$ cat src/rtl/sw_debounce_pkg.sv
// ---------------------------------------------------------------------------
// sw_debounce_pkg
// Shared constants and helpers for the slide-switch input conditioner.
//   SW_DEBOUNCE_DEFAULT_CYCLES : stable cycles needed before a new level is
//                                accepted (10 ms at 100 MHz)
//   SW_SYNC_DEFAULT_STAGES     : default synchronizer depth
//   sw_cnt_width()             : stability counter width for a cycle count
// No ports (package).
// ---------------------------------------------------------------------------
package sw_debounce_pkg;

    localparam int SW_DEBOUNCE_DEFAULT_CYCLES = 1_000_000;
    localparam int SW_SYNC_DEFAULT_STAGES     = 2;

    // The counter must be able to hold DEBOUNCE_CYCLES-1. Sizing it for
    // cycles+1 values keeps a spare code and never yields a zero width.
    function automatic int sw_cnt_width(input int cycles);
        if (cycles < 1)
            return 1;
        return $clog2(cycles + 1);
    endfunction

endpackage

$ cat src/rtl/sw_debounce_bit.sv
// ---------------------------------------------------------------------------
// sw_debounce_bit
// One switch channel: synchronizer chain, stability counter, stable level
// register and (optionally) registered rise/fall pulses.
// Build option: SW_DEBOUNCE_EDGE_EN builds the edge pulse flops and the
// 'accept' port; without it rise/fall are constant 0.
// Ports:
//   clk    : system clock
//   rst    : synchronous active-high reset
//   din    : raw asynchronous switch level
//   level  : debounced level
//   rise   : one-cycle pulse on an accepted 0->1 change
//   fall   : one-cycle pulse on an accepted 1->0 change
//   accept : (edge build only) combinational "level changes on this edge",
//            used by the top to register change_o alongside rise/fall
// ---------------------------------------------------------------------------
module sw_debounce_bit
    import sw_debounce_pkg::*;
#(
    parameter int SYNC_STAGES     = SW_SYNC_DEFAULT_STAGES,
    parameter int DEBOUNCE_CYCLES = SW_DEBOUNCE_DEFAULT_CYCLES
) (
    input  logic clk,
    input  logic rst,
    input  logic din,
    output logic level,
    output logic rise,
    output logic fall
`ifdef SW_DEBOUNCE_EDGE_EN
    ,
    output logic accept
`endif
);

    localparam int CW = sw_cnt_width(DEBOUNCE_CYCLES);

    logic [SYNC_STAGES-1:0] syncChain;
    logic                   syncLevel;
    logic [CW-1:0]          stableCnt;
    logic                   take;

    assign syncLevel = syncChain[SYNC_STAGES-1];

    // The level flips on the edge where the synchronized input has differed
    // from the stable level for the whole window (counter at its last value).
    assign take = (syncLevel != level) && (stableCnt == CW'(DEBOUNCE_CYCLES - 1));

    // Metastability chain; the raw input enters at bit 0.
    always_ff @(posedge clk) begin
        if (rst)
            syncChain <= '0;
        else
            syncChain <= {syncChain[SYNC_STAGES-2:0], din};
    end

    // Stability counter and accepted level. Any agreement between the
    // synchronized input and the level clears the count, so a bounce
    // restarts the full window.
    always_ff @(posedge clk) begin
        if (rst) begin
            level     <= 1'b0;
            stableCnt <= '0;
        end else if (syncLevel == level) begin
            stableCnt <= '0;
        end else if (take) begin
            level     <= syncLevel;
            stableCnt <= '0;
        end else begin
            stableCnt <= stableCnt + CW'(1);
        end
    end

`ifdef SW_DEBOUNCE_EDGE_EN
    assign accept = take;

    // Edge pulses are registered on the same edge that updates the level.
    always_ff @(posedge clk) begin
        if (rst) begin
            rise <= 1'b0;
            fall <= 1'b0;
        end else begin
            rise <= take & syncLevel;
            fall <= take & ~syncLevel;
        end
    end
`else
    assign rise = 1'b0;
    assign fall = 1'b0;
`endif

endmodule

$ cat src/rtl/sw_debounce.sv
// ---------------------------------------------------------------------------
// sw_debounce
// Synchronizes and debounces WIDTH slide-switch lines independently and
// reports clean levels plus single-cycle rise/fall pulses.
// Build option: SW_DEBOUNCE_EDGE_EN enables rise_o/fall_o/change_o; when
// undefined they are tied to 0 and sw_o behaves identically.
// Ports:
//   clk      : system clock
//   rst      : synchronous active-high reset
//   sw_i     : raw switch levels (asynchronous)
//   sw_o     : debounced levels
//   rise_o   : per-bit one-cycle pulse on accepted 0->1
//   fall_o   : per-bit one-cycle pulse on accepted 1->0
//   change_o : OR of all rise_o|fall_o bits, aligned with those pulses
// ---------------------------------------------------------------------------
module sw_debounce
    import sw_debounce_pkg::*;
#(
    parameter int WIDTH           = 16,
    parameter int SYNC_STAGES     = SW_SYNC_DEFAULT_STAGES,
    parameter int DEBOUNCE_CYCLES = SW_DEBOUNCE_DEFAULT_CYCLES
) (
    input  logic             clk,
    input  logic             rst,
    input  logic [WIDTH-1:0] sw_i,
    output logic [WIDTH-1:0] sw_o,
    output logic [WIDTH-1:0] rise_o,
    output logic [WIDTH-1:0] fall_o,
    output logic             change_o
);

`ifdef SW_DEBOUNCE_EDGE_EN
    logic [WIDTH-1:0] acceptVec;
`endif

    for (genvar i = 0; i < WIDTH; i++) begin : g_bit
        sw_debounce_bit #(
            .SYNC_STAGES     (SYNC_STAGES),
            .DEBOUNCE_CYCLES (DEBOUNCE_CYCLES)
        ) u_bit (
            .clk    (clk),
            .rst    (rst),
            .din    (sw_i[i]),
            .level  (sw_o[i]),
            .rise   (rise_o[i]),
            .fall   (fall_o[i])
`ifdef SW_DEBOUNCE_EDGE_EN
            ,
            .accept (acceptVec[i])
`endif
        );
    end

`ifdef SW_DEBOUNCE_EDGE_EN
    // Reduced from the channels' pre-register accept terms so change_o lands
    // on the same edge as the registered rise/fall pulses.
    always_ff @(posedge clk) begin
        if (rst)
            change_o <= 1'b0;
        else
            change_o <= |acceptVec;
    end
`else
    assign change_o = 1'b0;
`endif

endmodule

$ cat config.mk
export PLATFORM = ihp-sg13g2
export DESIGN_NAME = sw_debounce
export DESIGN_NICKNAME = d
export VERILOG_FILES = /design/src/rtl/sw_debounce_pkg.sv /design/src/rtl/sw_debounce_bit.sv /design/src/rtl/sw_debounce.sv
export SDC_FILE = /design/constraint.sdc
export NUM_CORES = 1
export LEC_CHECK = 0
export CAP_MARGIN = 20
export CORE_MARGIN = 22
export CORE_UTILIZATION = 30
export CTS_BUF_LIST = sg13g2_buf_4
export DETAILED_ROUTE_END_ITERATION = 6
export DONT_BUFFER_PORTS = 1
export GPL_TIMING_DRIVEN = 0
export RECOVER_POWER = 100
export SLEW_MARGIN = 20
export SYNTH_ARGS = -nofsm -noshare
export SYNTH_HDL_FRONTEND = slang
export SYNTH_SLANG_ARGS = --single-unit
$ cat constraint.sdc
create_clock -name clk -period 1.75 [get_ports clk]
set_clock_uncertainty 0.05 [all_clocks]
set_input_delay 0.175 -clock clk [delete_from_list [all_inputs] [get_ports clk]]
set_output_delay 0.175 -clock clk [all_outputs]
set_load 0.01 [all_outputs]
### Word level (Yosys, flattened, before mapping)

Cells that the tools add are included.

| storage, ports and cells | value |
|---|---|
| flip-flop bits (word level) | 368 |
| input bits | 18 |
| output and inout bits | 49 |

| operators by class | value |
|---|---|
| add/subtract/negate cells | 16 |
| equality and inequality tests | 48 |
| bitwise gates (word level) | 16 |
| reduce and logical (&&, ||, !) cells | 48 |

Operators by type and width:

| kind | number |
|---|---|
| 20-bit by 1-bit adder with 20-bit output, second input constant | 16 |
| 20-bit equality test, second input constant | 16 |
| 3-bit OR reduction | 16 |
| 2-bit AND reduction | 16 |
| 1-bit equality test | 16 |
| 1-bit logical AND | 16 |
| 1-bit != test | 16 |
| 1-bit NOT | 16 |

### Logic depth before layout (Yosys ltp)

Gate-level depths: netlist of run 1.

| logic depth | value |
|---|---|
| depth after elaboration | 3 |
| depth in mapped cells | 11 |
| gate-level depth less buffers | 5 |

### By module

From an unflattened synthesis of run 1, not the netlist that was laid out.

| unflattened totals | value |
|---|---|
| cells, all modules | 1885 |
| area total of the unflattened synthesis | 33477.5 µm² |

Modules (own cells, without submodules):

| module | times used | cells each | area an instance (µm²) |
|---|---|---|---|
| sw_debounce_bit at g_bit[0].u_bit ... | 15 | 118 | 2090.2 |
| sw_debounce_bit at g_bit[9].u_bit | 1 | 113 | 2110.1 |
| sw_debounce | 1 | 2 | 14.5 |

### Worst setup path after synthesis of run 1

No wires, ideal clock.

| timing path | value |
|---|---|
| path type | reg2reg |
| from | register g_bit[8].u_bit.stableCnt[0] |
| to | register g_bit[8].u_bit.stableCnt[14] |
| setup time | 0.118 ns |
| data arrival time | 1.142 ns |
| path slack | 0.440 ns |
| cell stages (with the launch flop) | 12 |
| path buffers | 6 |
| period minus slack after synthesis | 1.310 ns |
| cell sequence | dfrbpq_1 > buf_8 > and4_1 > buf_4 > and3_1 > buf_2 > and4_1 > buf_2 > or2_1 > buf_8 > buf_8 > nor2_1 |

| on the way | value |
|---|---|
| cells in the longest elaborated chain, start to end | 3 |

RTL lines:

| what | RTL line | RTL |
|---|---|---|
| start, declared | sw_debounce_bit.sv:39 | `logic [CW-1:0] stableCnt;` |
| start signal, assigned | sw_debounce_bit.sv:69 | `stableCnt <= stableCnt + CW'(1);` |
| branches (longest 3 deep; another with 20-bit by 1-bit adder with 20-bit output) | n/a |  |

Several ways; the timed one is not identified.
A chain may end at the register's enable or synchronous reset.

### Worst setup path in the final report of run 1

| timing path | value |
|---|---|
| from | register g_bit[10].u_bit.stableCnt[0] |
| to | register g_bit[10].u_bit.stableCnt[14] |

| on the way | value |
|---|---|
| cells in the longest elaborated chain, start to end | 3 |

RTL lines:

| what | RTL line |
|---|---|
| start, declared | sw_debounce_bit.sv:39 |
| start signal, assigned | sw_debounce_bit.sv:69 |
| branches (longest 3 deep; another with 20-bit by 1-bit adder with 20-bit output) | n/a |

Several ways; the timed one is not identified.

==> impl_metrics.csv, run 1 <==
group,metric,value,unit
cells_and_area,fillCellCount,7357,
timing,max_freq,0.609,GHz
grt,antenna_found_initial,2,
placed_design,io_buffers,0,
worst_setup_path,crit_chain,"buf_8, nand4_1, buf_4, nor3_2, and4_1, buf_2, nand2b_1, buf_8, buf_2, buf_8, buf_2, nor2_1",
logic_synthesis,ys.flop_type,"dfrbpq_1",
timing,slew_headroom,83.8,%
worst_setup_path,end_kind,"flip-flop",
worst_setup_path,crit_path_start_kind,"flip-flop",
timing,final-max-slew-violation-count,0,
grt,grt_max_degree,17,
logic_synthesis,netlist_area,34400,µm²
timing,hold_viol,0,
cts,clock_path_buffers,3,
drt,via_per_inst,4.77,
cts,cts.sinks,368,
grt,overflow,0,
timing,rsz0062_at_grt,"no",
grt,track_usage,4.18,%
cells_and_area,regArea,18000,µm²
logic_synthesis,synth_area_leaders,"dfrbpq_1, nor2_1, xnor2_1",
drt,vias,12200,
timing,tightest_slew,0.405,ns
floorplanning,die_h,383,µm
run,cap_violations,0,
cts,cts_tree,"done",
floorplanning,dieArea,146000,µm²
drt,drtAntennaViolNets,0,
drt,dr.pass1.iters,4,
cts,h-tree-depth,4,
pwr,p_leak,4790,nW
cells_and_area,area_growth,14.8,%
cts,cts_made_buffers,83,
placed_design,gp_congestion,0.482,
cts,clk_pin_slew,0.05,ns
drt,wl,46100,µm
cts,cts_root_buffer,"buf_4",
worst_setup_path,cp_slowest_stage_delay,0.19,ns
drt,drtIter0Drc,306,
floorplanning,num_rows,89,
drt,wl_metal3,20900,µm
pwr,seq_power_share,71.5,%
worst_setup_path,cpLargestDelayFamily,"buffers and inverters",
floorplanning,core_area,114000,µm²
pwr,comb_power_share,2.1,%
pwr,p_sw,2.31,mW
worst_setup_path,worstPathArrival,1.94,ns
timing,drv_fanout,1,
drt,dr_wl_metal4,194,µm
cells_and_area,multi_input_area,12800,µm²
floorplanning,n_tap_cell,0,
logic_synthesis,netlist.area_leader.share,52.4,%
min_path,hold_path_class,"input port to flip-flop",
cells_and_area,nets,2526,
pwr,power_density,403,nW/µm²
placed_design,place_hpwl,34000,µm
grt,grt_pass1_wl,75800,µm
cells_and_area,antennaDiodeCount,0,
pwr,vdd_drop_max,0.00618,V
pwr,p_sw_share,14.5,%
grt,grt_pass1_vias,12800,
logic_synthesis,seq_area_frac_synth,52.4,%
pwr,p_int,13.6,mW
floorplanning,io_pins,67,
logic_synthesis,synth-seq-cells,368,
timing,setup_viol,0,
timing,tns,0,ns
cells_and_area,final_core_util,34.7,%
worst_setup_path,slowest_stage,"dfrbpq_1",
logic_synthesis,yosys.area.top_type,"dfrbpq_1",
worst_setup_path,critPathMaxFanout,8,
floorplanning,die_w,383,µm
cells_and_area,drive_gt1_share,10.9,%
drt,drt-metal2-wl,25000,µm
worst_setup_path,path_class,"flip-flop to flip-flop",
logic_synthesis,synthCells,1950,
worst_setup_path,critPathBufInv,7,
timing,min_period,1.64,ns
pwr,clkPwrFrac,26.3,%
worst_setup_path,crit_required,2.04,ns
floorplanning,start_util,30.2,%
drt,wl_per_cell,18.0,µm
outcome,violations,"max-fanout violations",
drt,drc,0,
logic_synthesis,ys_warn_count,1,
cts,clkLatencyLatePin,0.45,ns
logic_synthesis,avgSynthCellArea,17.6,µm²
outcome,status,"complete, but fails checks",
logic_synthesis,yosysUniqueCellTypes,34,
timing,fin_crit_sh,93.9,%
layer usage:
layer / up-vias / GRT usage [%] / part of all wire (%)
Metal1: 7182 / - / -
Metal2: 4934 / 9.58 / 54
Metal3: 72 / 7.33 / 45
Metal4: 4 / 0 / 0.42
Metal5: - / 0 / 0.078
layout make-up:
class                   count  area share (%)
clock buffers              97            3.57
flip-flops and latches    368            45.7
plain buffers             275            7.64
repair buffers             74            1.94
tie cells                 401            7.37
inverters                  68           0.937
multi-input cells        1237            32.4
clock inverters            36           0.538
power groups by stage:
stage,Combinational (mW),Sequential (mW),Clock (mW)
after floorplan,0.242,11.5,0
after global placement,0.284,11.5,0
after detailed placement,0.304,11.5,0
after CTS,0.334,11.4,4.36
after global routing,0.388,11.4,4.73
final,0.338,11.4,4.19
cell families (layout without fill, tap and decap cells):
family / after synthesis / in the layout / share of synthesized area (%)
compound gates: 13 / 13 / 0.343
xor+xnor: 316 / 316 / 13.3
simple gates: 900 / 900 / 23.2
flops: 368 / 368 / 52.4
buf+inv: 343 / 550 / 10.2
mux: 8 / 8 / 0.427
other cells: 2 / 401 / 0.0422
synth_stat cells, types with 7 or more instances:
library cell,count
and3_1,11
or2_1,8
nor3_2,11
dfrbpq_1,368
nor2_2,20
nor3_1,25
buf_2,54
and4_1,22
xor2_1,146
buf_1,143
mux2_1,7
and2_1,36
nand4_1,78
buf_4,29
nand3b_1,8
nand2_1,111
buf_8,47
nor4_1,55
nand2b_1,26
nor2_1,340
inv_1,68
o21ai_1,12
xnor2_1,170
nand3_1,88
nor2b_1,48
state kept, by name (all words and copies together), names as in the netlist:
signal / cells
g_bit.u_bit.syncChain: 32
g_bit.u_bit.stableCnt: 320
g_bit.u_bit.level: 16
through the flow:
step	hold slack, ns	instance area [µm²]	instances	total power, mW	worst slack (ns)
after detailed placement	0.198	37600	2391	11.9	-0.355
after floorplan	0.196	37300	2349	11.8	0.440
final	0.0754	39500	2556	15.9	0.107
after global routing	0.0222	39500	2556	16.5	0.00254
after global placement	0.198	37300	2349	11.8	0.158
after CTS	0.0217	39600	2549	16.1	0.00668
cell usage in the layout (no fill, tap or decap), types with 26 or more instances in the layout:
cell,netlist,routed
nand2_1,111,111
nand2b_1,26,26
dfrbpq_1,368,368
xnor2_1,170,170
nand4_1,78,78
nor2_1,340,351
buf_4,29,126
and2_1,36,36
inv_1,68,95
xor2_1,146,146
buf_8,47,43
nor2b_1,48,48
buf_2,54,71
nor3_1,25,27
nor4_1,55,55
nand3_1,88,88
tielo,1,33
buf_1,143,186
tiehi,1,368
path summary, 6_finish.rpt:
path	startpoint	endpoint	slack, ns	depth (start not counted)
setup reg to reg	g_bit[10].u_bit.stableCnt[0]$_SDFF_PP0_	g_bit[10].u_bit.stableCnt[14]$_SDFF_PP0_	0.11	12
hold reg to reg	g_bit[7].u_bit.syncChain[0]$_SDFF_PP0_	g_bit[7].u_bit.syncChain[1]$_SDFF_PP0_	0.21	1
hold / removal	rst	g_bit[8].u_bit.stableCnt[19]$_SDFF_PP0_	0.08	5
setup / recovery	g_bit[10].u_bit.stableCnt[0]$_SDFF_PP0_	g_bit[10].u_bit.stableCnt[14]$_SDFF_PP0_	0.11	12
what timing repair did:
| item | 4_1_cts | 5_1_grt |
|---|---|---|
| pin swaps | 3 | 8 |
| hold endpoints to repair | 22 | 0 |
| resized for setup | 10 | 18 |
| setup endpoints to repair | 88 | 120 |
| setup buffers | 6 | 7 |
| hold buffers | 19 | 0 |
worst reg2reg max path: stages (launching register included):
cell	delay, ns
dfrbpq_1	0.19
buf_8	0.08
nand4_1	0.12
buf_4	0.12
nor3_2	0.12
and4_1	0.17
buf_2	0.11
nand2b_1	0.10
buf_8	0.08
buf_2	0.12
buf_8	0.10
buf_2	0.12
nor2_1	0.06
(Power assumes the default switching activity.)
==> run 2, diff against run 1 <==
--- a/config.mk
+++ b/config.mk
@@ -6,12 +6,15 @@
 export NUM_CORES = 1
 export LEC_CHECK = 0
 export CAP_MARGIN = 20
+export CELL_PAD_IN_SITES_DETAIL_PLACEMENT = 0
+export CELL_PAD_IN_SITES_GLOBAL_PLACEMENT = 1
 export CORE_MARGIN = 22
 export CORE_UTILIZATION = 30
 export CTS_BUF_LIST = sg13g2_buf_4
 export DETAILED_ROUTE_END_ITERATION = 6
 export DONT_BUFFER_PORTS = 1
 export GPL_TIMING_DRIVEN = 0
+export PLACE_DENSITY_LB_ADDON = 0.1
 export RECOVER_POWER = 100
 export SLEW_MARGIN = 20
 export SYNTH_ARGS = -nofsm -noshare
==> constraint.sdc (replaced) <==
create_clock -name clk -period 1.75 [get_ports clk]
set_clock_uncertainty 0.05 [all_clocks]
set_input_delay 0.175 -clock clk [delete_from_list [all_inputs] [get_ports clk]]
set_output_delay 0.175 -clock clk [all_outputs]
set_load 0.005 [all_outputs]
==> impl_metrics.csv, run 2 (same netlist as run 1, synthesis figures left out) <==
group,metric,value,unit
outcome,status,"complete, but fails checks",
outcome,violations,"max-fanout violations",
cells_and_area,layout_common_cells,"dfrbpq_1, tiehi, nor2_1",
timing,slew_headroom,83.0,%
timing,fin_ws,0.133,ns
worst_setup_path,worstPathArrival,1.97,ns
placed_design,gp_congestion,0.479,
timing,tns,0,ns
grt,grt_max_degree,17,
drt,drtAntennaViolNets,0,
cells_and_area,drive_gt1_share,12.2,%
floorplanning,start_util,30.2,%
cells_and_area,antennaDiodeCount,0,
cells_and_area,regArea,18000,µm²
run,cap_violations,0,
timing,fin_hold_ws,0.0885,ns
drt,wl_metal3,22400,µm
drt,wl_per_cell,19.6,µm
worst_setup_path,reg2reg_depth,13,
cts,cts_made_buffers,91,
worst_setup_path,end_kind,"flip-flop",
worst_setup_path,timing.rr.end,"g_bit[8].u_bit.stableCnt[13]$_SDFF_PP0_",
floorplanning,die_h,383,µm
cts,cts_tree,"done",
cts,cts_root_buffer,"buf_4",
min_path,hold_path_class,"input port to flip-flop",
drt,dr_wl_metal4,130,µm
drt,wl,50600,µm
grt,antenna_found_initial,2,
worst_setup_path,ff2ff_setup_slack,0.13,ns
drt,drtIter0Drc,353,
cells_and_area,fin_area,40000,µm²
cts,clk_pin_slew,0.04,ns
timing,min_period,1.62,ns
worst_setup_path,critPathMaxFanout,8,
drt,vias,12400,
timing,max_freq,0.618,GHz
floorplanning,io_pins,67,
drt,drt-metal2-wl,28100,µm
timing,tightest_slew,0.426,ns
grt,overflow,0,
placed_design,placedCellCount,2391,
cts,clock_path_buffers,3,
grt,grt_pass1_wl,81400,µm
timing,fin_crit_sh,92.4,%
placed_design,io_buffers,0,
cells_and_area,fin_cells,2583,
drt,via_per_inst,4.81,
worst_setup_path,crit_required,2.10,ns
floorplanning,dieArea,146000,µm²
min_path,whs_path_depth,2,
floorplanning,n_tap_cell,0,
cells_and_area,largest-register,"g_bit.u_bit.stableCnt",
cells_and_area,fillCellCount,7362,
cts,cts.sinks,368,
timing,hold_viol,0,
cts,clkLatencyLatePin,0.52,ns
cells_and_area,area_growth,16.3,%
min_path,min_to,"g_bit[2].u_bit.syncChain[0]$_SDFF_PP0_",
cells_and_area,multi_input_area,12800,µm²
cts,h-tree-depth,4,
timing,final-max-slew-violation-count,0,
pwr,power_density,403,nW/µm²
timing,setup_viol,0,
floorplanning,num_rows,89,
worst_setup_path,path_class,"flip-flop to flip-flop",
timing,drv_fanout,1,
cells_and_area,reg_top3,"g_bit.u_bit.stableCnt (320), g_bit.u_bit.syncChain (32), g_bit.u_bit.level (16)",
worst_setup_path,r2r_start,"g_bit[8].u_bit.stableCnt[0]$_SDFF_PP0_",
grt,track_usage,4.63,%
placed_design,post-place-ws,-0.405,ns
min_path,hp-start,"sw_i[2]",
drt,dr.pass1.iters,4,
pwr,p_leak,4750,nW
worst_setup_path,crit_path_start_kind,"flip-flop",
placed_design,dpl_cell_area,37600,µm²
cells_and_area,nets,2557,
grt,grt_pass1_vias,13200,
floorplanning,die_w,383,µm
placed_design,place_hpwl,36500,µm
pwr,vdd_drop_max,0.0120,V
drt,drc,0,
floorplanning,core_area,114000,µm²
cells_and_area,largest_register_ffs,320,
-- run 2: power breakdown --
group,switching (mW),internal (mW)
Combinational,0.208,0.149
Clock,2.24,2.12
Sequential,0.0110,11.4
Total,2.46,13.7
-- run 2: layout make-up --
| class | instances | share of cell area [%] |
|---|---|---|
| Tie cell | 401 | 7.28 |
| Clock buffer | 97 | 3.52 |
| Multi-Input combinational cell | 1237 | 32.1 |
| Clock inverter | 40 | 0.626 |
| Buffer | 275 | 7.79 |
| Timing Repair Buffer | 97 | 2.70 |
| Sequential cell | 368 | 45.1 |
| Inverter | 68 | 0.925 |
-- run 2: repair_timing --
item | in CTS | in global routing
endpoints found under the hold margin | 22 | 10
setup buffers | 11 | 12
setup endpoints to repair | 127 | 120
hold buffers | 22 | 10
gates resized for setup | 14 | 21
pin swaps | 6 | 8
-- run 2: worst max-delay path by stage --
stage,startpoint,endpoint,depth (start not counted)
after global routing,g_bit[12].u_bit.stableCnt[1]$_SDFF_PP0_,g_bit[12].u_bit.stableCnt[12]$_SDFF_PP0_,11
after floorplan,g_bit[8].u_bit.stableCnt[0]$_SDFF_PP0_,g_bit[8].u_bit.stableCnt[14]$_SDFF_PP0_,11
final,g_bit[8].u_bit.stableCnt[0]$_SDFF_PP0_,g_bit[8].u_bit.stableCnt[13]$_SDFF_PP0_,13
after global placement,rst,g_bit[10].u_bit.syncChain[1]$_SDFF_PP0_,5
after detailed placement,rst,g_bit[15].u_bit.syncChain[0]$_SDFF_PP0_,8
after CTS,g_bit[9].u_bit.stableCnt[0]$_SDFF_PP0_,g_bit[9].u_bit.stableCnt[17]$_SDFF_PP0_,11
-- run 2: routing by layer --
| layer | global-route usage [%] | part of all wire [%] | vias up |
|---|---|---|---|
| Metal5 | 0 | 0.028 | - |
| Metal4 | 0 | 0.26 | 2 |
| Metal3 | 7.76 | 44 | 29 |
| Metal2 | 11.1 | 55 | 5159 |
| Metal1 | - | - | 7247 |
-- run 2: worst max-delay path, cell delays in order (launching register included) --
cell and delay [ns]:
dfrbpq_1 0.19, buf_8 0.08, and4_1 0.15, buf_4 0.10
and3_1 0.12, buf_2 0.08, and4_1 0.13, buf_2 0.09
or2_1 0.09, buf_8 0.07, buf_4 0.11, buf_8 0.08
buf_4 0.10, nor2_1 0.05
-- run 2: per-stage QoR --
stage | util [%] | total power, mW
CTS | 34.9 | 16.3
floorplan | - | 11.8
global placement | 32.8 | 11.8
detailed placement | 33.0 | 11.9
global route | 35.1 | 16.8
finish | 35.1 | 16.1
==> run 3, diff against run 2 <==
==> constraint.sdc (replaced) <==
create_clock -name clk -period 1.6 [get_ports clk]
set_clock_uncertainty 0.05 [all_clocks]
set_input_delay 0.16 -clock clk [delete_from_list [all_inputs] [get_ports clk]]
set_output_delay 0.16 -clock clk [all_outputs]
set_load 0.005 [all_outputs]
==> impl_metrics.csv, run 3 (same netlist as run 1, synthesis figures left out) <==
group,metric,value,unit
outcome,violations,"max-fanout violations",
run,cap_violations,0,
placed_design,io_buffers,0,
cts,h-tree-depth,4,
floorplanning,num_rows,89,
worst_setup_path,ff2ff_setup_slack,0.12,ns
cells_and_area,layout_common_cells,"tiehi, dfrbpq_1, nor2_1",
floorplanning,core_area,114000,µm²
cells_and_area,final_core_util,35.7,%
cells_and_area,fillCellCount,7352,
drt,dr.pass1.iters,4,
drt,drtIter0Drc,395,
floorplanning,n_tap_cell,0,
timing,drv_fanout,1,
cells_and_area,antennaDiodeCount,0,
worst_setup_path,end_kind,"flip-flop",
grt,overflow,0,
floorplanning,die_w,383,µm
cells_and_area,final_common_cell,"tiehi",
cts,clock_path_buffers,3,
grt,metal4_usage,0.0115,%
worst_setup_path,crit_path_start_kind,"flip-flop",
placed_design,place_hpwl,36500,µm
worst_setup_path,cp_slowest_stage_delay,0.19,ns
worst_setup_path,critPathBufInv,7,
pwr,vdd_drop_max,0.0133,V
placed_design,post-place-ws,-0.540,ns
worst_setup_path,crit_required,1.93,ns
min_path,hp-start,"sw_i[13]",
worst_setup_path,crit_chain,"buf_8, and4_2, and3_2, nand4_1, buf_1, buf_1, buf_1, buf_1, buf_1, buf_1, o21ai_1",
pwr,power_density,434,nW/µm²
grt,grt_use_metal3,7.76,%
drt,vias,12700,
worst_setup_path,crit_top_cell,"buf_1",
timing,fin_crit_sh,92.8,%
cells_and_area,regArea,18000,µm²
drt,via_per_inst,4.81,
floorplanning,io_pins,67,
timing,final-max-slew-violation-count,0,
grt,grt_pass1_vias,13400,
cells_and_area,area_growth,18.2,%
grt,grt.busiest_layer,"Metal2",
cells_and_area,largest_register_ffs,320,
pwr,p_leak,4720,nW
min_path,whs_path_depth,2,
timing,max_freq,0.674,GHz
placed_design,gp_congestion,0.479,
placed_design,placedCellCount,2391,
cts,cts_root_buffer,"buf_4",
cells_and_area,nets,2606,
timing,tightest_slew,0.434,ns
floorplanning,start_util,30.2,%
floorplanning,dieArea,146000,µm²
grt,grt_max_degree,17,
worst_setup_path,worstPathArrival,1.82,ns
worst_setup_path,slowest_stage,"dfrbpq_1",
timing,setup_viol,0,
cts,clk_pin_slew,0.04,ns
cts,cts.sinks,368,
timing,slew_headroom,82.7,%
drt,drc,0,
cells_and_area,fin_cells,2632,
timing,hold_viol,0,
outcome,status,"complete, but fails checks",
timing,fin_hold_ws,0.0840,ns
worst_setup_path,critPathMaxFanout,6,
cells_and_area,reg_top3,"g_bit.u_bit.stableCnt (320), g_bit.u_bit.syncChain (32), g_bit.u_bit.level (16)",
drt,drtAntennaViolNets,0,
worst_setup_path,cpLargestDelayFamily,"simple AND/OR/NAND/NOR gates",
cells_and_area,largest-register,"g_bit.u_bit.stableCnt",
cts,clkLatencyLatePin,0.52,ns
min_path,hold_path_class,"input port to flip-flop",
worst_setup_path,path_class,"flip-flop to flip-flop",
timing,fin_ws,0.115,ns
drt,wl,51100,µm
drt,wl_per_cell,19.4,µm
worst_setup_path,timing.rr.end,"g_bit[2].u_bit.level$_SDFFE_PP0P_",
min_path,min_to,"g_bit[13].u_bit.syncChain[0]$_SDFF_PP0_",
grt,grt_pass1_wl,82000,µm
grt,antenna_found_initial,2,
worst_setup_path,r2r_start,"g_bit[2].u_bit.stableCnt[0]$_SDFF_PP0_",
grt,metal2_usage,11.2,%
worst_setup_path,reg2reg_depth,11,
grt,track_usage,4.66,%
cts,cts_tree,"done",
timing,min_period,1.48,ns
floorplanning,die_h,383,µm
cells_and_area,drive_gt1_share,12.5,%
cts,cts_made_buffers,91,
cells_and_area,multi_input_area,12900,µm²
[run 3: metal layers]
| metal | wire length (µm) | vias to the layer above |
|---|---|---|
| Metal4 | 190 | 2 |
| Metal3 | 22400 | 31 |
| Metal5 | 14 | - |
| Metal1 | - | 7355 |
| Metal2 | 28500 | 5262 |
[run 3: metrics by stage]
step	cell area, µm²	total power [mW]	TNS [ns]
global route	40600	18.4	-0.161
CTS	40100	17.9	-0.0769
detailed placement	37600	13.0	-55.99
finish	40600	17.7	0
floorplan	37300	12.9	0
global placement	37300	12.9	-1.66
[run 3: power by group]
part / switching, mW / internal (mW) / total (mW)
clock: 2.46 / 2.32 / 4.78
combinational: 0.230 / 0.176 / 0.406
sequential: 0.0123 / 12.5 / 12.5
[run 3: worst reg2reg max path, stage delays in order (launching register included)]
cell      delay (ns)
dfrbpq_1        0.19
buf_8           0.08
and4_2          0.18
and3_2          0.17
nand4_1         0.19
buf_1           0.11
buf_1           0.06
buf_1           0.06
buf_1           0.06
buf_1           0.06
buf_1           0.07
o21ai_1         0.08
[run 3: how the worst max path moves through the flow]
stage                                      startpoint                                       to  slack [ns]  cells past startpoint
4_1_cts        g_bit[9].u_bit.stableCnt[1]$_SDFF_PP0_        g_bit[9].u_bit.level$_SDFFE_PP0P_       -0.08                     14
3_5_place_dp                                      rst  g_bit[15].u_bit.syncChain[0]$_SDFF_PP0_       -0.54                      8
2_1_floorplan  g_bit[8].u_bit.stableCnt[0]$_SDFF_PP0_  g_bit[8].u_bit.stableCnt[14]$_SDFF_PP0_        0.29                     11
5_1_grt        g_bit[9].u_bit.stableCnt[0]$_SDFF_PP0_  g_bit[9].u_bit.stableCnt[17]$_SDFF_PP0_       -0.03                     11
3_3_place_gp                                      rst  g_bit[10].u_bit.syncChain[1]$_SDFF_PP0_       -0.17                      5
6_report       g_bit[2].u_bit.stableCnt[0]$_SDFF_PP0_        g_bit[2].u_bit.level$_SDFFE_PP0P_        0.12                     11
[run 3: timing repair]
action                                  in CTS  in global routing
endpoints found under the setup margin     143                130
setup buffers                               28                 52
pin swaps                                   14                 36
hold buffers                                31                  4
endpoints found under the hold margin       22                  4
gates resized for setup                     48                 36
[run 3: layout make-up]
type | instances | share of cell area [%]
sequential | 368 | 44.4
multi-input combinational | 1237 | 31.7
buffer | 266 | 7.55
tie | 401 | 7.16
timing repair buffer | 155 | 4.18
clock buffer | 97 | 3.46
inverter | 68 | 0.911
clock inverter | 40 | 0.616
